Note: the PDK is modified. The flow below ran on IHP SG13G2 with a modified .lib file, in which the cells' delays, pin capacitances and power were randomly rescaled. The results are therefore not those of the original IHP SG13G2. The other PDK files (.lef, .gds, wire RC) are unchanged.

==> config.mk <==
export PLATFORM = ihp-sg13g2
export DESIGN_NAME = apb_spi_fifo_regs
export DESIGN_NICKNAME = d
export VERILOG_FILES = /design/src/rtl/apb_spi_fifo_regs.sv
export SDC_FILE = /design/constraint.sdc
export NUM_CORES = 1
export LEC_CHECK = 0
export BUFFER_PORTS_ARGS = -buffer_cell sg13g2_buf_2
export CAP_MARGIN = 20
export CORE_MARGIN = 24
export CORE_UTILIZATION = 57
export CTS_BUF_LIST = sg13g2_buf_4 sg13g2_buf_8 sg13g2_buf_16
export CTS_CLUSTER_SIZE = 8
export DETAILED_ROUTE_END_ITERATION = 6
export GPL_ROUTABILITY_DRIVEN = 0
export LIB_FILES = /design/modified/sg13g2_stdcell_typ_1p20V_25C.lib
export PLACE_DENSITY = 0.85
export SYNTH_ARGS = -nofsm -noshare
export SYNTH_HDL_FRONTEND = slang
export SYNTH_SLANG_ARGS = --single-unit
==> constraint.sdc <==
create_clock -name Pclk -period 3.45 [get_ports Pclk]
set_clock_uncertainty 0.2 [all_clocks]
set_input_delay 1.035 -clock Pclk [delete_from_list [all_inputs] [get_ports Pclk]]
set_output_delay 1.035 -clock Pclk [all_outputs]
set_load 0.05 [all_outputs]
==> src/rtl/apb_spi_fifo_regs.sv <==
// apb_spi_fifo_regs: APB register front-end for the SPI master core.
// Provides CR1/CR2/BR control registers, a status register, a FIFO level
// register, a TX and an RX FIFO behind the DR address, sticky modf/ovr flags
// with write-1-to-clear, PSLVERR decoding and the RUN/WAIT/STOP mode FSM.
// Ports:
//   Pclk, Presetn            clock, asynchronous active-low reset
//   PADDR..PSLVERR           APB slave (zero wait states)
//   ss, tip                  slave-select pin, transfer in progress
//   rx_data/rx_valid         received word push strobe from the core
//   tx_data/tx_valid/tx_ready TX FIFO head handshake to the core
//   mstr..spr                control/baud fields to core and baud generator
//   spi_mode                 low-power FSM state (RUN=00, WAIT=01, STOP=10)
//   spi_interrupt_request    interrupt line
module apb_spi_fifo_regs #(
  parameter int DATA_W     = 8,
  parameter int FIFO_DEPTH = 8,
  parameter int APB_DW     = 16
) (
  input  logic              Pclk,
  input  logic              Presetn,
  input  logic [2:0]        PADDR,
  input  logic              PSEL,
  input  logic              PENABLE,
  input  logic              PWRITE,
  input  logic [APB_DW-1:0] PWDATA,
  output logic [APB_DW-1:0] PRDATA,
  output logic              PREADY,
  output logic              PSLVERR,
  input  logic              ss,
  input  logic              tip,
  input  logic [DATA_W-1:0] rx_data,
  input  logic              rx_valid,
  output logic [DATA_W-1:0] tx_data,
  output logic              tx_valid,
  input  logic              tx_ready,
  output logic              mstr,
  output logic              cpol,
  output logic              cpha,
  output logic              lsbfe,
  output logic              spiswai,
  output logic [2:0]        sppr,
  output logic [2:0]        spr,
  output logic [1:0]        spi_mode,
  output logic              spi_interrupt_request
);

  localparam int AW = (FIFO_DEPTH > 1) ? $clog2(FIFO_DEPTH) : 1;
  localparam int CW = AW + 1;

  typedef enum logic [1:0] {RUN = 2'b00, WAIT = 2'b01, STOP = 2'b10} mode_e;

  mode_e mode_q, mode_d;
  logic [7:0] cr1_q, cr2_q, br_q;
  logic modf_q, ovr_q;
  logic [DATA_W-1:0] tx_mem [FIFO_DEPTH];
  logic [DATA_W-1:0] rx_mem [FIFO_DEPTH];
  logic [AW-1:0] tx_wp_q, tx_rp_q, rx_wp_q, rx_rp_q;
  logic [CW-1:0] tx_cnt_q, rx_cnt_q;

  logic access, wr_ok, rd_ok, err;
  logic tx_full, rx_full, rx_empty, tx_empty;
  logic tx_push, tx_pop, rx_en, rx_push, rx_pop, icr_wr;
  logic modf_set, ovr_set, spif, sptef;
  logic [7:0] sr;
  logic unused_pwdata;

  assign unused_pwdata = ^PWDATA;

  assign access   = PSEL & PENABLE;
  assign tx_full  = (tx_cnt_q == CW'(FIFO_DEPTH));
  assign rx_full  = (rx_cnt_q == CW'(FIFO_DEPTH));
  assign tx_empty = (tx_cnt_q == '0);
  assign rx_empty = (rx_cnt_q == '0);
  assign spif     = ~rx_empty;
  assign sptef    = ~tx_full;
  assign sr       = {spif, 1'b0, sptef, modf_q, ovr_q, tx_full, rx_full, tip};

  // Error decode; judged on pre-edge state so an errored access changes nothing.
  always_comb begin
    err = 1'b0;
    case (PADDR)
      3'd0, 3'd1, 3'd2: err = PWRITE & tip;
      3'd3, 3'd4:       err = PWRITE;
      3'd5:             err = PWRITE ? tx_full : rx_empty;
      3'd6:             err = 1'b0;
      default:          err = 1'b1;
    endcase
  end

  assign PREADY  = access;
  assign PSLVERR = access & err;
  assign wr_ok   = access & PWRITE & ~err;
  assign rd_ok   = access & ~PWRITE & ~err;

  // Read mux, driven only during the access phase.
  always_comb begin
    PRDATA = '0;
    if (access && !PWRITE) begin
      case (PADDR)
        3'd0:    PRDATA = APB_DW'(cr1_q);
        3'd1:    PRDATA = APB_DW'(cr2_q);
        3'd2:    PRDATA = APB_DW'(br_q);
        3'd3:    PRDATA = APB_DW'(sr);
        3'd4:    PRDATA = APB_DW'({8'(rx_cnt_q), 8'(tx_cnt_q)});
        3'd5:    PRDATA = rx_empty ? '0 : APB_DW'(rx_mem[rx_rp_q]);
        default: PRDATA = '0;
      endcase
    end else begin
      PRDATA = '0;
    end
  end

  assign tx_data  = tx_mem[tx_rp_q];
  assign tx_valid = ~tx_empty & (mode_q != STOP);
  assign tx_push  = wr_ok & (PADDR == 3'd5);
  assign tx_pop   = tx_valid & tx_ready;

  // A full RX FIFO still accepts a push when a DR read frees a slot this cycle.
  assign rx_en    = rx_valid & (mode_q != STOP);
  assign rx_pop   = rd_ok & (PADDR == 3'd5);
  assign rx_push  = rx_en & (~rx_full | rx_pop);
  assign ovr_set  = rx_en & rx_full & ~rx_pop;
  assign icr_wr   = wr_ok & (PADDR == 3'd6);
  assign modf_set = cr2_q[4] & cr1_q[4] & ~ss & ~cr1_q[1];

  // Control registers and sticky flags; a set beats a same-cycle clear.
  always_ff @(posedge Pclk or negedge Presetn) begin
    if (!Presetn) begin
      cr1_q  <= 8'h04;
      cr2_q  <= 8'h00;
      br_q   <= 8'h00;
      modf_q <= 1'b0;
      ovr_q  <= 1'b0;
    end else begin
      if (wr_ok && PADDR == 3'd0) cr1_q <= PWDATA[7:0];
      if (wr_ok && PADDR == 3'd1) cr2_q <= PWDATA[7:0] & 8'h1B;
      if (wr_ok && PADDR == 3'd2) br_q  <= PWDATA[7:0] & 8'h77;
      if (modf_set)                    modf_q <= 1'b1;
      else if (icr_wr && PWDATA[4])    modf_q <= 1'b0;
      if (ovr_set)                     ovr_q  <= 1'b1;
      else if (icr_wr && PWDATA[3])    ovr_q  <= 1'b0;
    end
  end

  // FIFO storage; contents need no reset since counts gate visibility.
  always_ff @(posedge Pclk) begin
    if (tx_push) tx_mem[tx_wp_q] <= PWDATA[DATA_W-1:0];
    if (rx_push) rx_mem[rx_wp_q] <= rx_data;
  end

  // FIFO pointers and counts; pointers wrap naturally at the power-of-two depth.
  always_ff @(posedge Pclk or negedge Presetn) begin
    if (!Presetn) begin
      tx_wp_q  <= '0;
      tx_rp_q  <= '0;
      tx_cnt_q <= '0;
      rx_wp_q  <= '0;
      rx_rp_q  <= '0;
      rx_cnt_q <= '0;
    end else begin
      if (tx_push) tx_wp_q <= tx_wp_q + AW'(1);
      if (tx_pop)  tx_rp_q <= tx_rp_q + AW'(1);
      if (tx_push && !tx_pop)      tx_cnt_q <= tx_cnt_q + CW'(1);
      else if (!tx_push && tx_pop) tx_cnt_q <= tx_cnt_q - CW'(1);
      if (rx_push) rx_wp_q <= rx_wp_q + AW'(1);
      if (rx_pop)  rx_rp_q <= rx_rp_q + AW'(1);
      if (rx_push && !rx_pop)      rx_cnt_q <= rx_cnt_q + CW'(1);
      else if (!rx_push && rx_pop) rx_cnt_q <= rx_cnt_q - CW'(1);
    end
  end

  // Mode FSM state register.
  always_ff @(posedge Pclk or negedge Presetn) begin
    if (!Presetn) mode_q <= RUN;
    else          mode_q <= mode_d;
  end

  // Mode FSM next state: spe returns to RUN, spiswai selects STOP over WAIT.
  always_comb begin
    mode_d = mode_q;
    case (mode_q)
      RUN:     mode_d = cr1_q[6] ? RUN : WAIT;
      WAIT:    mode_d = cr1_q[6] ? RUN : (cr2_q[1] ? STOP : WAIT);
      STOP:    mode_d = cr1_q[6] ? RUN : (cr2_q[1] ? STOP : WAIT);
      default: mode_d = RUN;
    endcase
  end

  assign spi_mode = mode_q;
  assign mstr     = cr1_q[4];
  assign cpol     = cr1_q[3];
  assign cpha     = cr1_q[2];
  assign lsbfe    = cr1_q[0];
  assign spiswai  = cr2_q[1];
  assign sppr     = br_q[6:4];
  assign spr      = br_q[2:0];
  assign spi_interrupt_request = (cr1_q[7] & (spif | modf_q | ovr_q)) | (cr1_q[5] & sptef);

endmodule

==> ihp-sg13g2_excerpts/config.mk <==
# From ihp-sg13g2/config.mk (excerpt)
# A value set with ?= is a default, which the design's own settings replace.
export DONT_USE_CELLS += \
sg13g2_lgcp_1 \
sg13g2_sighold \
sg13g2_slgcp_1 \
sg13g2_dfrbp_2
export MIN_ROUTING_LAYER    ?= Metal2
export MAX_ROUTING_LAYER    ?= Metal5
==> ihp-sg13g2_excerpts/tech.lef <==
# From ihp-sg13g2/lef/sg13g2_tech.lef (excerpt)
LAYER Metal2
  TYPE ROUTING ;
  DIRECTION VERTICAL ;
  PITCH 0.48 ;
  WIDTH 0.20 ;
END Metal2
LAYER Metal3
  TYPE ROUTING ;
  DIRECTION HORIZONTAL ;
  PITCH 0.42 ;
  WIDTH 0.20 ;
END Metal3
LAYER Metal4
  TYPE ROUTING ;
  DIRECTION VERTICAL ;
  PITCH 0.48 ;
  WIDTH 0.20 ;
END Metal4
LAYER Metal5
  TYPE ROUTING ;
  DIRECTION HORIZONTAL ;
  PITCH 0.42 ;
  WIDTH 0.20 ;
END Metal5
# From ihp-sg13g2/lef/sg13g2_stdcell.lef (excerpt)
SITE CoreSite
  CLASS CORE ;
  SIZE 0.48 BY 3.78 ;
END CoreSite
==> ihp-sg13g2_excerpts/setRC.tcl <==
# From ihp-sg13g2/setRC.tcl (excerpt)
# kohm/um and pF/um, for estimates until the routed wires are extracted.
set_layer_rc -layer Metal2 -resistance 2.53519E-03 -capacitance 1.69121E-04
set_layer_rc -layer Metal3 -resistance 1.54329E-03 -capacitance 1.82832E-04
set_layer_rc -layer Metal4 -resistance 6.31424E-04 -capacitance 1.66454E-04
set_layer_rc -layer Metal5 -resistance 6.84051E-04 -capacitance 8.57431E-05
set_wire_rc -signal -resistance 2.07259E-03 -capacitance 1.73072E-04
set_wire_rc -clock -resistance 2.48603E-03 -capacitance 1.44812E-04
==> ihp-sg13g2_excerpts/modified/cells.lib <==
/* modified .lib (not the original values) */
/* An excerpt, not the whole library; the values are the modified ones that the flow read. It holds,
   for a selection of cell families, the type with the most total area after synthesis of run 1.
   Some cells of the worst setup path after layout of run 1 are included. Some of that path's arcs
   have their delay table, with only the index points near the path's slews and loads. Where several
   tables fit an arc's edges, the slowest sets its delay; tables that set no delay on this path are
   left out. Further tables are examples, with their first few index points only. Other cells,
   attributes and tables are omitted. */
/* /design/modified/sg13g2_stdcell_typ_1p20V_25C.lib (modified) */
library (sg13g2_stdcell_typ_1p20V_25C) {
  delay_model : table_lookup;
  capacitive_load_unit (1,pf);
  leakage_power_unit : "1pW";
  time_unit : "1ns";
  voltage_unit : "1V";
  input_threshold_pct_fall : 50;
  input_threshold_pct_rise : 50;
  nom_voltage : 1.2;
  output_threshold_pct_fall : 50;
  output_threshold_pct_rise : 50;
  slew_lower_threshold_pct_fall : 20;
  slew_lower_threshold_pct_rise : 20;
  slew_upper_threshold_pct_fall : 80;
  slew_upper_threshold_pct_rise : 80;
  power_lut_template (POWER_7x7ds1) {
    variable_1 : input_transition_time;
    variable_2 : total_output_net_capacitance;
  }
  lu_table_template (TIMING_DELAY_7x7ds1) {
    variable_1 : input_net_transition;
    variable_2 : total_output_net_capacitance;
  }
  power_lut_template (passive_POWER_7x1ds1) {
    variable_1 : input_transition_time;
  }
  cell (sg13g2_a21oi_1) {
    area : 9.072;
    cell_leakage_power : 58.3833;
    pin (Y) {
      direction : "output";
      function : "!((A1*A2)+B1)";
      max_capacitance : 0.3;
      timing () {
        related_pin : "B1";
        timing_sense : negative_unate;
        timing_type : combinational;
        when : "(A1 * !A2)";
        cell_rise (TIMING_DELAY_7x7ds1) {
          index_1 ("0.0186, 0.0966");
          index_2 ("0.001, 0.0234");
          values ( \
            "0.0739005, 0.297063", \
            "0.119362, 0.355909" \
          );
        }
      }
    }
    pin (A1) {
      direction : "input";
      capacitance : 0.00232072;
    }
    pin (A2) {
      direction : "input";
      capacitance : 0.00234811;
    }
    pin (B1) {
      direction : "input";
      capacitance : 0.00221628;
    }
  }
  cell (sg13g2_and2_1) {
    area : 9.072;
    cell_leakage_power : 104.584;
    pin (X) {
      direction : "output";
      function : "(A*B)";
      max_capacitance : 0.3;
    }
    pin (A) {
      direction : "input";
      capacitance : 0.00183064;
    }
    pin (B) {
      direction : "input";
      capacitance : 0.00182601;
    }
  }
  cell (sg13g2_and2_2) {
    area : 10.8864;
    pin (X) {
      direction : "output";
      function : "(A*B)";
      max_capacitance : 0.6;
      timing () {
        related_pin : "A";
        timing_sense : positive_unate;
        timing_type : combinational;
        cell_rise (TIMING_DELAY_7x7ds1) {
          index_1 ("0.0186, 0.0966, 0.174");
          index_2 ("0.001, 0.0468, 0.078");
          values ( \
            "0.129688, 0.252653, 0.322187", \
            "0.187138, 0.311434, 0.380966", \
            "0.228258, 0.355562, 0.425268" \
          );
        }
      }
    }
    pin (A) {
      direction : "input";
      capacitance : 0.00182782;
    }
    pin (B) {
      direction : "input";
      capacitance : 0.00183832;
    }
  }
  cell (sg13g2_buf_1) {
    area : 7.2576;
    cell_leakage_power : 70.6029;
    pin (X) {
      direction : "output";
      function : "A";
      max_capacitance : 0.3;
      internal_power () {
        related_pin : "A";
        rise_power (POWER_7x7ds1) {
          index_1 ("0.0186, 0.0966");
          index_2 ("0.001, 0.0234");
          values ( \
            "0.00731446, 0.00783926", \
            "0.0069671, 0.00739726" \
          );
        }
      }
    }
    pin (A) {
      direction : "input";
      capacitance : 0.00244446;
    }
  }
  cell (sg13g2_buf_8) {
    area : 23.5872;
    pin (X) {
      direction : "output";
      function : "A";
      max_capacitance : 2.4;
      timing () {
        related_pin : "A";
        timing_sense : positive_unate;
        timing_type : combinational;
        cell_rise (TIMING_DELAY_7x7ds1) {
          index_1 ("0.0186, 0.0966");
          index_2 ("0.001, 0.1872");
          values ( \
            "0.0614574, 0.141582", \
            "0.103046, 0.184465" \
          );
        }
      }
    }
    pin (A) {
      direction : "input";
      capacitance : 0.00925104;
    }
  }
  cell (sg13g2_dfrbpq_1) {
    area : 48.9888;
    cell_leakage_power : 321.625;
    pin (Q) {
      direction : "output";
      function : "IQ";
      max_capacitance : 0.3;
      timing () {
        related_pin : "CLK";
        timing_sense : non_unate;
        timing_type : rising_edge;
        cell_rise (TIMING_DELAY_7x7ds1) {
          index_1 ("0.0186, 0.0966");
          index_2 ("0.001, 0.0234, 0.039");
          values ( \
            "0.228216, 0.323472, 0.386713", \
            "0.283069, 0.379165, 0.442576" \
          );
        }
      }
    }
    pin (CLK) {
      direction : "input";
      capacitance : 0.00216035;
      internal_power () {
        rise_power (passive_POWER_7x1ds1) {
          index_1 ("0.0186, 0.0966, 0.174");
          values ( \
            "0.0109363, 0.0105539, 0.01058" \
          );
        }
      }
    }
    pin (D) {
      direction : "input";
      capacitance : 0.0011073;
    }
    pin (RESET_B) {
      direction : "input";
      capacitance : 0.00396759;
    }
    ff (IQ,IQN) {
      clear : "RESET_B'";
      clocked_on : "CLK";
      next_state : "D";
    }
  }
  cell (sg13g2_inv_1) {
    area : 5.4432;
    cell_leakage_power : 32.1316;
    pin (Y) {
      direction : "output";
      function : "!(A)";
      max_capacitance : 0.3;
      timing () {
        related_pin : "A";
        timing_sense : negative_unate;
        timing_type : combinational;
        cell_rise (TIMING_DELAY_7x7ds1) {
          index_1 ("0.0186, 0.0966, 0.174");
          index_2 ("0.001, 0.0234, 0.039");
          values ( \
            "0.0302301, 0.124798, 0.188361", \
            "0.0585551, 0.187247, 0.253343", \
            "0.0727052, 0.236714, 0.310518" \
          );
        }
      }
    }
    pin (A) {
      direction : "input";
      capacitance : 0.00220794;
    }
  }
  cell (sg13g2_mux2_1) {
    area : 18.144;
    cell_leakage_power : 133.023;
    pin (X) {
      direction : "output";
      function : "(!S*A0)+(S*A1)";
      max_capacitance : 0.3;
      timing () {
        related_pin : "A0";
        timing_sense : positive_unate;
        timing_type : combinational;
        cell_rise (TIMING_DELAY_7x7ds1) {
          index_1 ("0.0186, 0.0966, 0.174");
          index_2 ("0.001, 0.0234, 0.039");
          values ( \
            "0.108867, 0.206182, 0.267351", \
            "0.157805, 0.255578, 0.31688", \
            "0.191107, 0.290111, 0.35161" \
          );
        }
      }
      internal_power () {
        related_pin : "S";
        rise_power (POWER_7x7ds1) {
          index_1 ("0.0186, 0.0966");
          index_2 ("0.001, 0.0234, 0.039");
          values ( \
            "0.00798756, 0.00832249, 0.00834669", \
            "0.00790718, 0.00822512, 0.00827651" \
          );
        }
      }
    }
    pin (A0) {
      direction : "input";
      capacitance : 0.00266933;
    }
    pin (A1) {
      direction : "input";
      capacitance : 0.00276923;
    }
    pin (S) {
      direction : "input";
      capacitance : 0.0048483;
    }
  }
  cell (sg13g2_nand2_1) {
    area : 7.2576;
    pin (Y) {
      direction : "output";
      function : "!(A*B)";
      max_capacitance : 0.3;
      timing () {
        related_pin : "A";
        timing_sense : negative_unate;
        timing_type : combinational;
        cell_fall (TIMING_DELAY_7x7ds1) {
          index_1 ("0.0186, 0.0966");
          index_2 ("0.001, 0.0234");
          values ( \
            "0.0491434, 0.202351", \
            "0.0862779, 0.269926" \
          );
        }
      }
    }
    pin (A) {
      direction : "input";
      capacitance : 0.00239532;
    }
    pin (B) {
      direction : "input";
      capacitance : 0.00247184;
    }
  }
  cell (sg13g2_nand4_1) {
    area : 10.8864;
    cell_leakage_power : 49.4488;
    pin (Y) {
      direction : "output";
      function : "!(A*B*C*D)";
      max_capacitance : 0.3;
    }
    pin (A) {
      direction : "input";
      capacitance : 0.00238295;
    }
    pin (B) {
      direction : "input";
      capacitance : 0.00249858;
    }
    pin (C) {
      direction : "input";
      capacitance : 0.00251413;
    }
    pin (D) {
      direction : "input";
      capacitance : 0.00248945;
    }
  }
  cell (sg13g2_nor3_1) {
    area : 9.072;
    cell_leakage_power : 45.6404;
    pin (Y) {
      direction : "output";
      function : "!(A+B+C)";
      max_capacitance : 0.3;
      timing () {
        related_pin : "A";
        timing_sense : negative_unate;
        timing_type : combinational;
        cell_rise (TIMING_DELAY_7x7ds1) {
          index_1 ("0.0186, 0.0966");
          index_2 ("0.001, 0.0234");
          values ( \
            "0.0798373, 0.286626", \
            "0.106434, 0.315103" \
          );
        }
      }
    }
    pin (A) {
      direction : "input";
      capacitance : 0.00310131;
    }
    pin (B) {
      direction : "input";
      capacitance : 0.00311293;
    }
    pin (C) {
      direction : "input";
      capacitance : 0.00298572;
    }
  }
  cell (sg13g2_o21ai_1) {
    area : 9.072;
    cell_leakage_power : 53.1888;
    pin (Y) {
      direction : "output";
      function : "!((A1+A2)*B1)";
      max_capacitance : 0.3;
      timing () {
        related_pin : "B1";
        timing_sense : negative_unate;
        timing_type : combinational;
        when : "(!A1 * A2)";
        cell_rise (TIMING_DELAY_7x7ds1) {
          index_1 ("0.0186, 0.0966");
          index_2 ("0.001, 0.0234");
          values ( \
            "0.0249007, 0.0986698", \
            "0.0474924, 0.139893" \
          );
        }
      }
    }
    pin (A1) {
      direction : "input";
      capacitance : 0.00262981;
    }
    pin (A2) {
      direction : "input";
      capacitance : 0.00260567;
    }
    pin (B1) {
      direction : "input";
      capacitance : 0.00250351;
    }
  }
  cell (sg13g2_or2_1) {
    area : 9.072;
    cell_leakage_power : 39.0643;
    pin (X) {
      direction : "output";
      function : "(A+B)";
      max_capacitance : 0.3;
      timing () {
        related_pin : "A";
        timing_sense : positive_unate;
        timing_type : combinational;
        cell_rise (TIMING_DELAY_7x7ds1) {
          index_1 ("0.0186, 0.0966, 0.174");
          index_2 ("0.001, 0.0234");
          values ( \
            "0.059185, 0.128458", \
            "0.0982069, 0.168029", \
            "0.123372, 0.194107" \
          );
        }
      }
    }
    pin (A) {
      direction : "input";
      capacitance : 0.00227125;
    }
    pin (B) {
      direction : "input";
      capacitance : 0.00211335;
    }
  }
  cell (sg13g2_tiehi) {
    area : 7.2576;
    cell_leakage_power : 23.8071;
    pin (L_HI) {
      direction : "output";
      function : "1";
    }
  }
  cell (sg13g2_xnor2_1) {
    area : 14.5152;
    cell_leakage_power : 138.285;
    pin (Y) {
      direction : "output";
      function : "!(A^B)";
      max_capacitance : 0.3;
      timing () {
        related_pin : "A";
        timing_sense : non_unate;
        timing_type : combinational;
        cell_rise (TIMING_DELAY_7x7ds1) {
          index_1 ("0.0186, 0.0966, 0.174");
          index_2 ("0.001, 0.0234, 0.039");
          values ( \
            "0.0614676, 0.210649, 0.312272", \
            "0.0925897, 0.246999, 0.349033", \
            "0.111923, 0.278395, 0.381311" \
          );
        }
      }
    }
    pin (A) {
      direction : "input";
      capacitance : 0.00528448;
    }
    pin (B) {
      direction : "input";
      capacitance : 0.00478301;
    }
  }
}
Results with the modified .lib:
The excerpt's cells in the synthesized netlist of run 1.
Instances and area: dfrbpq_1 (number 170, area of all instances 8328.1 µm²); mux2_1 (number 169, area of all instances 3066.3 µm²); buf_1 (number 48, area of all instances 348.4 µm²); xnor2_1 (number 13, area of all instances 188.7 µm²); a21oi_1 (number 18, area of all instances 163.3 µm²); nand4_1 (number 15, area of all instances 163.3 µm²); nand2_1 (number 20, area of all instances 145.2 µm²); and2_1 (number 14, area of all instances 127.0 µm²); buf_8 (number 5, area of all instances 117.9 µm²); nor3_1 (number 12, area of all instances 108.9 µm²); o21ai_1 (number 11, area of all instances 99.8 µm²); inv_1 (number 16, area of all instances 87.1 µm²); or2_1 (number 5, area of all instances 45.4 µm²); tiehi (number 1, area of all instances 7.3 µm²); types not in the excerpt (23) (number 130, area of all instances 2307.7 µm²); all cells (number 647, area of all instances 15304.2 µm²).

Slew, load and delay along the final worst setup path of run 1. Extracted parasitics: loads include the wires, and delays are computed at the effective capacitance, not at the whole load.

Path kind: input to output. Arrival at the input port: 1.0350 ns.

Arc by arc: buf_16 (timing arc A to X, transitions rise to rise, input wire delay 0.0007 ns, input transition 0.0014 ns, load 0.0335 pF, arc delay 0.0594 ns, output arrival 1.0951 ns); buf_16 (timing arc A to X, transitions rise to rise, input wire delay 0.0007 ns, input transition 0.0233 ns, load 0.0345 pF, arc delay 0.0712 ns, output arrival 1.1669 ns); buf_1 (timing arc A to X, transitions rise to rise, input wire delay 0.0011 ns, input transition 0.0247 ns, load 0.0165 pF, arc delay 0.1073 ns, output arrival 1.2754 ns); nand2_1 (timing arc A to Y, transitions rise to fall, input wire delay 0.0003 ns, input transition 0.0824 ns, load 0.0099 pF, arc delay 0.1505 ns, output arrival 1.4262 ns); buf_1 (timing arc A to X, transitions fall to fall, input wire delay 0.0001 ns, input transition 0.1227 ns, load 0.0238 pF, arc delay 0.1648 ns, output arrival 1.5912 ns); a21oi_1 (timing arc B1 to Y, transitions fall to rise, input wire delay 0.0006 ns, input transition 0.0887 ns, load 0.0087 pF, arc delay 0.1958 ns, output arrival 1.7876 ns); a21oi_2 (timing arc B1 to Y, transitions rise to fall, input wire delay 0.0002 ns, input transition 0.1726 ns, load 0.0035 pF, arc delay 0.0923 ns, output arrival 1.8800 ns); o21ai_1 (timing arc B1 to Y, transitions fall to rise, input wire delay 0.0000 ns, input transition 0.0878 ns, load 0.0032 pF, arc delay 0.0540 ns, output arrival 1.9340 ns); and2_2 (timing arc A to X, transitions rise to rise, input wire delay 0.0000 ns, input transition 0.0724 ns, load 0.0168 pF, arc delay 0.2120 ns, output arrival 2.1460 ns); buf_8 (timing arc A to X, transitions rise to rise, input wire delay 0.0004 ns, input transition 0.0815 ns, load 0.0646 pF, arc delay 0.1214 ns, output arrival 2.2678 ns).

Arrival time: 2.2706 ns. Required time: 2.2150 ns. Path slack: -0.0556 ns.

Results with the modified .lib:
==> impl_metrics.env, run 1 <==
export IMPL_wl_metal3_um=11920
export IMPL_crit_path_start="PADDR[0]"
export IMPL_drv_cap=0
export IMPL_cts_buffers_inserted=49
export IMPL_ant_nets=0
export IMPL_io_pins=77
export IMPL_die_h_um=211.9
export IMPL_cts_hold_buf=0
export IMPL_arrival_ns=2.27
export IMPL_viasPerCell=6.472
export IMPL_timing_final_ws_setup_ns=-0.05562
export IMPL_taps=0
export IMPL_synth_cell_types=37
export IMPL_ir_worst_vdd_mv=4.006
export IMPL_routed_wl_um=29690
export IMPL_multi_input_area_sq_mm=0.006203
export IMPL_portBuffers=64
export IMPL_synth_comb_area_leader="multiplexers"
export IMPL_netlist_area_sq_mm=0.01530
export IMPL_cp_max_fo=7
export IMPL_hold_viol=0
export IMPL_dr_max_layer_used="Metal5"
export IMPL_globalRoute_totalOverflow=0
export IMPL_place_inst=842
export IMPL_worstHoldStart="ovr_q$_DFFE_PN0P_"
export IMPL_num_vias=5870
export IMPL_synth_area_top_cells="dfrbpq_1 (54%), mux2_1 (20%), mux4_1 (8.2%), buf_1 (2.3%), xnor2_1 (1.2%)"
export IMPL_pre_cts_ws_ns=-0.06954
export IMPL_rsz0062_at_grt="yes"
export IMPL_cts_tree="done"
export IMPL_synthXorXnorAreaFrac_pct=1.518
export IMPL_grt_use_total_pct=8.489
export IMPL_clk_path_buf_depth=3
export IMPL_root_buffer="buf_8"
export IMPL_cp_start_kind="primary input"
export IMPL_leakagePower_nw=300.5
export IMPL_worstSkewPairLatency_ns=0.43
export IMPL_drt_pass1_iterations=5
export IMPL_die_w_um=211.9
export IMPL_fp_row_count=42
export IMPL_finalSetupViolCount=4
export IMPL_synth_mux_area_share_pct=28.25
export IMPL_yosysSeqAreaShare_pct=54.42
export IMPL_slew_headroom_pct=83.15
export IMPL_insertedDiodeCount=0
export IMPL_nets=935
export IMPL_syn_to_final_growth_pct=21.92
export IMPL_yosys_area_share_simple_pct=7.564
export IMPL_regArea_sq_mm=0.008330
export IMPL_fill_cells=1008
export IMPL_period_needed_ns=3.506
export IMPL_final_util_pct=71.81
export IMPL_synth_top_area_cell="dfrbpq_1"
export IMPL_synth_seq_cells=170
export IMPL_synth_top_area_share_pct=54.42
export IMPL_design_core_area_sq_mm=0.02599
export IMPL_grt_pass1_vias=6067
export IMPL_grt_max_degree=17
export IMPL_worstReg2RegStart="spi_mode[0]$_DFF_PN0_"
export IMPL_start_util_pct=58.90
export IMPL_maxSlewViolCount=0
export IMPL_drv_fanout=1
export IMPL_status="complete, but fails checks"
export IMPL_required_ns=2.21
export IMPL_drt_metal2_wl_um=16040
export IMPL_drc_errors=0
export IMPL_wl_metal4_um=1699
export IMPL_grt_pass1_wl_um=43730
export IMPL_syn_area_per_cell_sq_um=23.65
export IMPL_cts_sinks=170
export IMPL_clock_fmax_mhz=285.3
export IMPL_synth_compound_area_share_pct=2.820
export IMPL_clk_pin_slew_ns=0.03
export IMPL_h_tree_depth=5
export IMPL_violations="max-fanout violations, negative setup slack"
export IMPL_drive_above_1_share_pct=16.87
export IMPL_period_share_pct=101.6
export IMPL_min_path_type="flip-flop to flip-flop"
export IMPL_die_area_sq_mm=0.04488
export IMPL_end_kind="primary output"
export IMPL_worst_setup_path_type="primary input to primary output"
export IMPL_yosysWarnings=1
export IMPL_syn_instance_count=647
export IMPL_dp_hpwl_um=20840
export IMPL_p_per_area_mw_per_mm2=403.9
export IMPL_drt_iter0_markers=400
export IMPL_avgRoutedWirePerCell_um=32.73
export IMPL_final_cell_count_no_fill=907
export IMPL_worstMarginPinSlew_ns=0.4225
export IMPL_grt_antenna_before_repair=0
[critical path, stage by stage]
cell and delay, ns:
buf_16 0.06, buf_16 0.07, buf_1 0.11, nand2_1 0.15
buf_1 0.16, a21oi_1 0.20, a21oi_2 0.09, o21ai_1 0.05
and2_2 0.21, buf_8 0.12
[cell families after synthesis]
kind of cell,count (synthesis)
muxes,202
DFF,170
and+or+nand+nor,123
buffers and inverters,91
AOI/OAI and AO/OA,43
xor gates and xnor gates,16
other,2
[routing by layer]
metal	vias up	track usage, %
Metal1	2848	-
Metal2	2770	22.17
Metal3	250	12.45
Metal4	2	0.4483
Metal5	-	0
[repair_timing]
item                       in CTS  in global routing
resized for setup              12                 39
setup endpoints to repair       9                 13
pin swaps                       3                 12
setup buffers                   4                  3
[final timing paths]
path,end,cells after the start,slack [ns]
setup / recovery,PSLVERR,10,-0.06
hold / removal,ovr_q$_DFFE_PN0P_,2,0.24
setup reg to reg,rx_mem[1][0]$_DFFE_PP_,7,0.96
hold reg to reg,ovr_q$_DFFE_PN0P_,2,0.24
max in group asynchronous,rx_rp_q[1]$_DFFE_PN0P_,4,1.52
min in group asynchronous,tx_cnt_q[2]$_DFFE_PN0P_,1,0.71
[flip-flops by register name (all words and copies together) (netlist names), 2 cells and up]
| signal | cells |
|---|---|
| tx_rp_q | 3 |
| br_q | 6 |
| cr1_q | 8 |
| cr2_q | 4 |
| rx_wp_q | 3 |
| rx_rp_q | 3 |
| tx_cnt_q | 4 |
| tx_wp_q | 3 |
| spi_mode | 2 |
| tx_mem | 64 |
| rx_cnt_q | 4 |
| rx_mem | 64 |
[placed cells by master, fill, tap and decap left out, types with 9 or more instances in the layout]
cell,netlist,routed
nand2_1,20,19
and2_1,14,12
buf_8,5,42
tiehi,1,128
nor3_1,12,10
buf_16,0,20
mux4_1,33,33
a21oi_1,18,14
dfrbpq_1,170,169
o21ai_1,11,11
buf_1,48,63
nand4_1,15,15
inv_1,16,23
buf_2,9,63
mux2_1,169,169
nor2_1,11,10
nand3_1,9,9
xnor2_1,13,13
[power breakdown]
group / internal, mW / switching (mW) / total [mW]
clock network: 1.77 / 0.618 / 2.39
logic: 0.850 / 0.575 / 1.43
registers: 3.44 / 0.285 / 3.72
total: 6.06 / 1.48 / 7.54
[cell usage after synthesis, drive strengths merged]
library cell,count
dfrbpq,170
mux2,169
buf,74
mux4,33
nand2,23
a21oi,19
inv,17
nand4,15
and2,14
nor3,13
xnor2,13
nor2,12
o21ai,11
nand3,9
nand2b,8
nor2b,8
a22oi,7
a21o,5
nor4,5
or2,5
and4,3
nand3b,3
or3,3
xor2,3
a221oi,1
and3,1
or4,1
tiehi,1
tielo,1
[metrics by stage]
stage	area, sq um	TNS, ns	hold WS, ns	power (mW)
2_1_floorplan	16250	0	0.1613	4.769
3_3_place_gp	16690	-0.1173	0.1910	5.033
3_5_place_dp	16690	-0.3062	0.1929	5.117
4_1_cts	18330	-0.02353	0.2058	7.521
5_1_grt	18660	-0.5357	0.2591	7.781
6_report	18660	-0.09783	0.2414	7.537
[cell type report]
cell class | instances | area share [%]
flip-flops and latches | 170 | 44.64
clock inverters | 10 | 0.2917
inverters | 17 | 0.5348
clock buffers | 49 | 8.061
tie cells | 132 | 5.134
repair buffers | 145 | 8.090
multi-input cells | 384 | 33.25
No activity file was read; power rests on OpenSTA's default activity.
==> inputs of run 2 (changes only) <==
--- a/config.mk
+++ b/config.mk
@@ -18,3 +18,4 @@
 export SYNTH_ARGS = -nofsm -noshare
 export SYNTH_HDL_FRONTEND = slang
 export SYNTH_SLANG_ARGS = --single-unit
+export TNS_END_PERCENT = 10
Results with the modified .lib:
==> impl_metrics.env, run 2 (synthesis gave the netlist of run 1 again) <==
export IMPL_grt_metal3_usage_pct=12.43
export IMPL_cts_tree="done"
export IMPL_grt_max_degree=17
export IMPL_placed_area_sq_mm=0.01669
export IMPL_grt_pass1_wl_um=43650
export IMPL_fill_cells=1031
export IMPL_cts_buffers_inserted=49
export IMPL_worst_hold_path_endpoint="ovr_q$_DFFE_PN0P_"
export IMPL_design_core_area_sq_mm=0.02599
export IMPL_r2r_slack_ns=0.95
export IMPL_use_metal2_pct=22.11
export IMPL_start_util_pct=58.90
export IMPL_ant_nets=0
export IMPL_die_w_um=211.9
export IMPL_hold_viol=0
export IMPL_worst_setup_path_type="primary input to primary output"
export IMPL_worstHoldStart="ovr_q$_DFFE_PN0P_"
export IMPL_finalSetupViolCount=3
export IMPL_avgRoutedWirePerCell_um=32.13
export IMPL_multi_input_area_sq_mm=0.006180
export IMPL_end_kind="primary output"
export IMPL_taps=0
export IMPL_status="complete, but fails checks"
export IMPL_clock_fmax_mhz=287.8
export IMPL_grt_use_total_pct=8.472
export IMPL_nets=933
export IMPL_period_needed_ns=3.475
export IMPL_leakagePower_nw=301.0
export IMPL_num_vias=5763
export IMPL_maxSlewViolCount=0
export IMPL_drt_iter0_markers=319
export IMPL_worst_r2r_path_depth=7
export IMPL_portBuffers=64
export IMPL_drv_fanout=1
export IMPL_viasPerCell=6.368
export IMPL_syn_to_final_growth_pct=20.92
export IMPL_rsz0062_at_grt="yes"
export IMPL_drive_above_1_share_pct=15.91
export IMPL_cts_sinks=170
export IMPL_grt_metal4_usage_pct=0.4483
export IMPL_pre_cts_ws_ns=-0.06954
export IMPL_h_tree_depth=5
export IMPL_final_common_cell="dfrbpq_1"
export IMPL_arrival_ns=2.24
export IMPL_required_ns=2.21
export IMPL_clk_path_buf_depth=3
export IMPL_drv_cap=0
export IMPL_violations="max-fanout violations, negative setup slack"
export IMPL_worstSkewPairLatency_ns=0.43
export IMPL_timing_final_ws_setup_ns=-0.02509
export IMPL_routed_wl_um=29080
export IMPL_insertedDiodeCount=0
export IMPL_ir_worst_vdd_mv=3.504
export IMPL_cp_max_fo=8
export IMPL_io_pins=77
export IMPL_globalRoute_totalOverflow=0
export IMPL_slew_headroom_pct=83.10
export IMPL_layout_common_cells="dfrbpq_1 (170), mux2_1 (169), tiehi (128)"
export IMPL_die_h_um=211.9
export IMPL_min_path_type="flip-flop to flip-flop"
export IMPL_cp_start_kind="primary input"
export IMPL_p_total_mw=7.520
export IMPL_period_share_pct=100.7
export IMPL_cts_hold_buf=0
export IMPL_dp_hpwl_um=20840
export IMPL_clk_pin_slew_ns=0.03
export IMPL_drc_errors=0
export IMPL_worstReg2RegStart="spi_mode[0]$_DFF_PN0_"
export IMPL_grt_antenna_before_repair=0
export IMPL_worstMarginPinSlew_ns=0.4239
export IMPL_die_area_sq_mm=0.04488
export IMPL_reg_largest_list="rx_mem: 64 flops, tx_mem: 64 flops, cr1_q: 8 flops"
export IMPL_gr_max_usage_layer="Metal2"
export IMPL_grt_pass1_vias=6045
export IMPL_crit_reg2reg_capture="rx_mem[1][0]$_DFFE_PP_"
export IMPL_regArea_sq_mm=0.008328
export IMPL_whs_path_depth=2
export IMPL_drt_pass1_iterations=4
export IMPL_final_area_sq_mm=0.01851
export IMPL_fp_row_count=42
export IMPL_root_buffer="buf_8"
export IMPL_p_per_area_mw_per_mm2=406.3
==> run 2: cell types whose count changed in the layout (fill, tap and decap cells not counted), moves of 2 or more <==
cell    previous run  this run
buf_16            20        18
and2_2             2         0
and2_1            12        14
buf_8             42        40
nor3_2             3         1
nor3_1            10        12
buf_2             63        65
==> run 2: how the worst max path moves through the flow <==
stage,from,endpoint,cells after the start
after detailed placement,PADDR[0],PRDATA[0],8
after CTS,PADDR[0],PRDATA[0],8
after floorplan,PENABLE,PRDATA[1],6
after global routing,PADDR[1],PSLVERR,10
final,PADDR[1],PSLVERR,10
after global placement,PADDR[0],PRDATA[0],7
==> run 2: stage by stage <==
step                instances  setup TNS, ns  util, %  hold WS (ns)
detailed placement        842        -0.3062    64.21        0.1929
finish                    905       -0.04870    71.22        0.2192
floorplan                 777              0        -        0.1613
global placement          842        -0.1173    64.21        0.1910
global route              905        -0.4795    71.22        0.2462
CTS                       902      -0.005496    70.49        0.2058
==> run 2: worst max-delay path, stage by stage <==
cell     delay [ns]
buf_8          0.08
buf_1          0.09
nor2_1         0.11
buf_1          0.14
buf_1          0.11
mux2_1         0.16
a21oi_1        0.15
o21ai_1        0.06
and2_1         0.19
buf_8          0.12
==> run 2: power by group <==
group	switching [mW]	internal, mW
sequential	0.283	3.43
clock	0.617	1.77
combinational	0.568	0.844
total	1.47	6.05
==> run 2: metal layers <==
layer,wire length (um),vias to the layer above
Metal1,-,2844
Metal2,16050,2710
Metal3,11710,207
Metal4,1308,2
Metal5,18,-
==> run 2: what timing repair did <==
item                       CTS  global route
gates resized for setup     12            21
setup endpoints to repair    9             9
cloned                       0             0
setup buffers                1             3
pin swaps                    3             8
hold endpoints to repair     0             0
==> run 2: cell type report <==
type | count | share of cell area, %
tie cells | 132 | 5.176
inverters | 17 | 0.5392
repair buffers | 143 | 7.471
multi-input cells | 384 | 33.39
clock inverters | 10 | 0.2941
clock buffers | 49 | 8.127
flip-flops and latches | 170 | 45.00
==> inputs of run 3 (changes only) <==
--- a/config.mk
+++ b/config.mk
@@ -5,7 +5,7 @@
 export SDC_FILE = /design/constraint.sdc
 export NUM_CORES = 1
 export LEC_CHECK = 0
-export BUFFER_PORTS_ARGS = -buffer_cell sg13g2_buf_2
+export BUFFER_PORTS_ARGS = -buffer_cell sg13g2_buf_1
 export CAP_MARGIN = 20
 export CORE_MARGIN = 24
 export CORE_UTILIZATION = 57
Results with the modified .lib:
==> impl_metrics.env, run 3 (synthesis gave the netlist of run 1 again) <==
export IMPL_status="complete, but fails checks"
export IMPL_violations="max-fanout violations"
export IMPL_die_area_sq_mm=0.04488
export IMPL_placed_area_sq_mm=0.01683
export IMPL_crit_path_start="PADDR[0]"
export IMPL_cp_depth=9
export IMPL_switching_power_mw=1.487
export IMPL_worst_setup_path_type="primary input to primary output"
export IMPL_start_util_pct=58.90
export IMPL_grt_antenna_before_repair=0
export IMPL_end_kind="primary output"
export IMPL_finalSetupTns_ns=0
export IMPL_finalSetupViolCount=0
export IMPL_grt_max_degree=17
export IMPL_crit_reg2reg_capture="rx_mem[6][2]$_DFFE_PP_"
export IMPL_grt_pass1_vias=6028
export IMPL_cts_buffers_inserted=49
export IMPL_worstMarginPinSlew_ns=0.4376
export IMPL_viasPerCell=6.381
export IMPL_h_tree_depth=5
export IMPL_period_needed_ns=3.402
export IMPL_grt_use_total_pct=8.612
export IMPL_cts_sinks=170
export IMPL_fp_row_count=42
export IMPL_die_w_um=211.9
export IMPL_hold_viol=0
export IMPL_whs_path_depth=1
export IMPL_final_area_sq_mm=0.01858
export IMPL_critPathMaxStageDelay_ns=0.22
export IMPL_grt_pass1_wl_um=44020
export IMPL_crit_buf_inv=5
export IMPL_rsz0062_at_grt="yes"
export IMPL_required_ns=2.21
export IMPL_drc_errors=0
export IMPL_final_util_pct=71.51
export IMPL_crit_top_cell="buf_8"
export IMPL_critPathSlowestCell="nand3b_1"
export IMPL_clk_path_buf_depth=3
export IMPL_syn_to_final_growth_pct=21.41
export IMPL_final_cell_count_no_fill=908
export IMPL_p_sw_share_pct=19.77
export IMPL_pwr_share_seq_pct=49.3
export IMPL_place_inst=848
export IMPL_die_h_um=211.9
export IMPL_clkPwrFrac_pct=31.8
export IMPL_routed_wl_um=29120
export IMPL_crit_chain="buf_8 > buf_8 > nand3b_1 > nor3_2 > buf_2 > buf_2 > nand2_1 > o21ai_1 > buf_8"
export IMPL_cp_max_fo=8
export IMPL_drive_above_1_share_pct=11.45
export IMPL_worst_r2r_path_depth=7
export IMPL_clock_fmax_mhz=293.9
export IMPL_arrival_ns=2.17
export IMPL_slew_headroom_pct=82.55
export IMPL_portBuffers=64
export IMPL_nets=936
export IMPL_layout_common_cells="mux2_1 (169), dfrbpq_1 (169), tiehi (128)"
export IMPL_globalRoute_totalOverflow=0
export IMPL_min_path_type="flip-flop to flip-flop"
export IMPL_cts_tree="done"
export IMPL_p_total_mw=7.521
export IMPL_ant_nets=0
export IMPL_ir_worst_vdd_mv=6.011
export IMPL_insertedDiodeCount=0
export IMPL_p_per_area_mw_per_mm2=404.8
export IMPL_dp_hpwl_um=20960
export IMPL_period_share_pct=98.61
export IMPL_drt_iter0_markers=360
export IMPL_drt_pass1_iterations=4
export IMPL_io_pins=77
export IMPL_cp_start_kind="primary input"
export IMPL_critPathCapture="PRDATA[3]"
export IMPL_intPower_mw=6.034
export IMPL_reg_largest_list="rx_mem: 64 flops, tx_mem: 64 flops, cr1_q: 8 flops"
export IMPL_clk_pin_slew_ns=0.03
export IMPL_maxSlewViolCount=0
export IMPL_share_comb_of_total_power_pct=18.9
export IMPL_avgRoutedWirePerCell_um=32.07
export IMPL_critical_path_top_delay_family="buffers and inverters"
export IMPL_taps=0
export IMPL_leakagePower_nw=300.2
export IMPL_drv_fanout=1
export IMPL_r2r_slack_ns=0.94
export IMPL_num_vias=5794
export IMPL_cts_hold_buf=0
export IMPL_worstReg2RegStart="spi_mode[0]$_DFF_PN0_"
export IMPL_drv_cap=0
export IMPL_design_core_area_sq_mm=0.02599
export IMPL_root_buffer="buf_8"
export IMPL_worstSkewPairLatency_ns=0.42
[run 3: layout make-up]
class,count,area [sq um]
Sequential cell,170,8330
Fill cell,1033,7405
Multi-Input combinational cell,384,6214
Clock buffer,49,1504
Timing Repair Buffer,146,1421
Tie cell,132,958.0
Inverter,17,99.79
Clock inverter,10,54.43
[run 3: metal layers]
metal	routed length, um	GRT usage, %	part of all wire [%]	vias to the layer above
Metal1	-	-	-	2861
Metal5	0	0	0	-
Metal4	884	0.1364	3.0	0
Metal3	11370	12.00	39	181
Metal2	16860	23.61	58	2752
[run 3: repair_timing]
item	CTS	global route
endpoints found under the setup margin	7	13
gates resized for setup	13	18
pin swaps	5	8
setup buffers	1	0
[run 3: power groups by stage]
| stage | sequential (mW) | clock (mW) | combinational [mW] |
|---|---|---|---|
| floorplan | 3.62 | 0 | 1.15 |
| global placement | 3.68 | 0 | 1.34 |
| detailed placement | 3.73 | 0 | 1.37 |
| CTS | 3.70 | 2.40 | 1.41 |
| global route | 3.75 | 2.50 | 1.52 |
| finish | 3.71 | 2.39 | 1.42 |
[run 3: how the worst min path moves through the flow]
stage / startpoint / end
floorplan: ovr_q$_DFFE_PN0P_ / ovr_q$_DFFE_PN0P_
global placement: tx_rp_q[2]$_DFFE_PN0P_ / tx_rp_q[2]$_DFFE_PN0P_
detailed placement: ovr_q$_DFFE_PN0P_ / ovr_q$_DFFE_PN0P_
CTS: tx_rp_q[2]$_DFFE_PN0P_ / tx_rp_q[2]$_DFFE_PN0P_
global route: tx_rp_q[2]$_DFFE_PN0P_ / tx_rp_q[2]$_DFFE_PN0P_
finish: tx_rp_q[2]$_DFFE_PN0P_ / tx_rp_q[2]$_DFFE_PN0P_
[run 3: through the flow]
stage               hold WS [ns]  setup WS (ns)
detailed placement        0.1966        -0.1100
floorplan                 0.1613        0.02063
global placement          0.1836        -0.1041
global route              0.2433       -0.02934
CTS                       0.2047       -0.01400
finish                    0.2105        0.04787
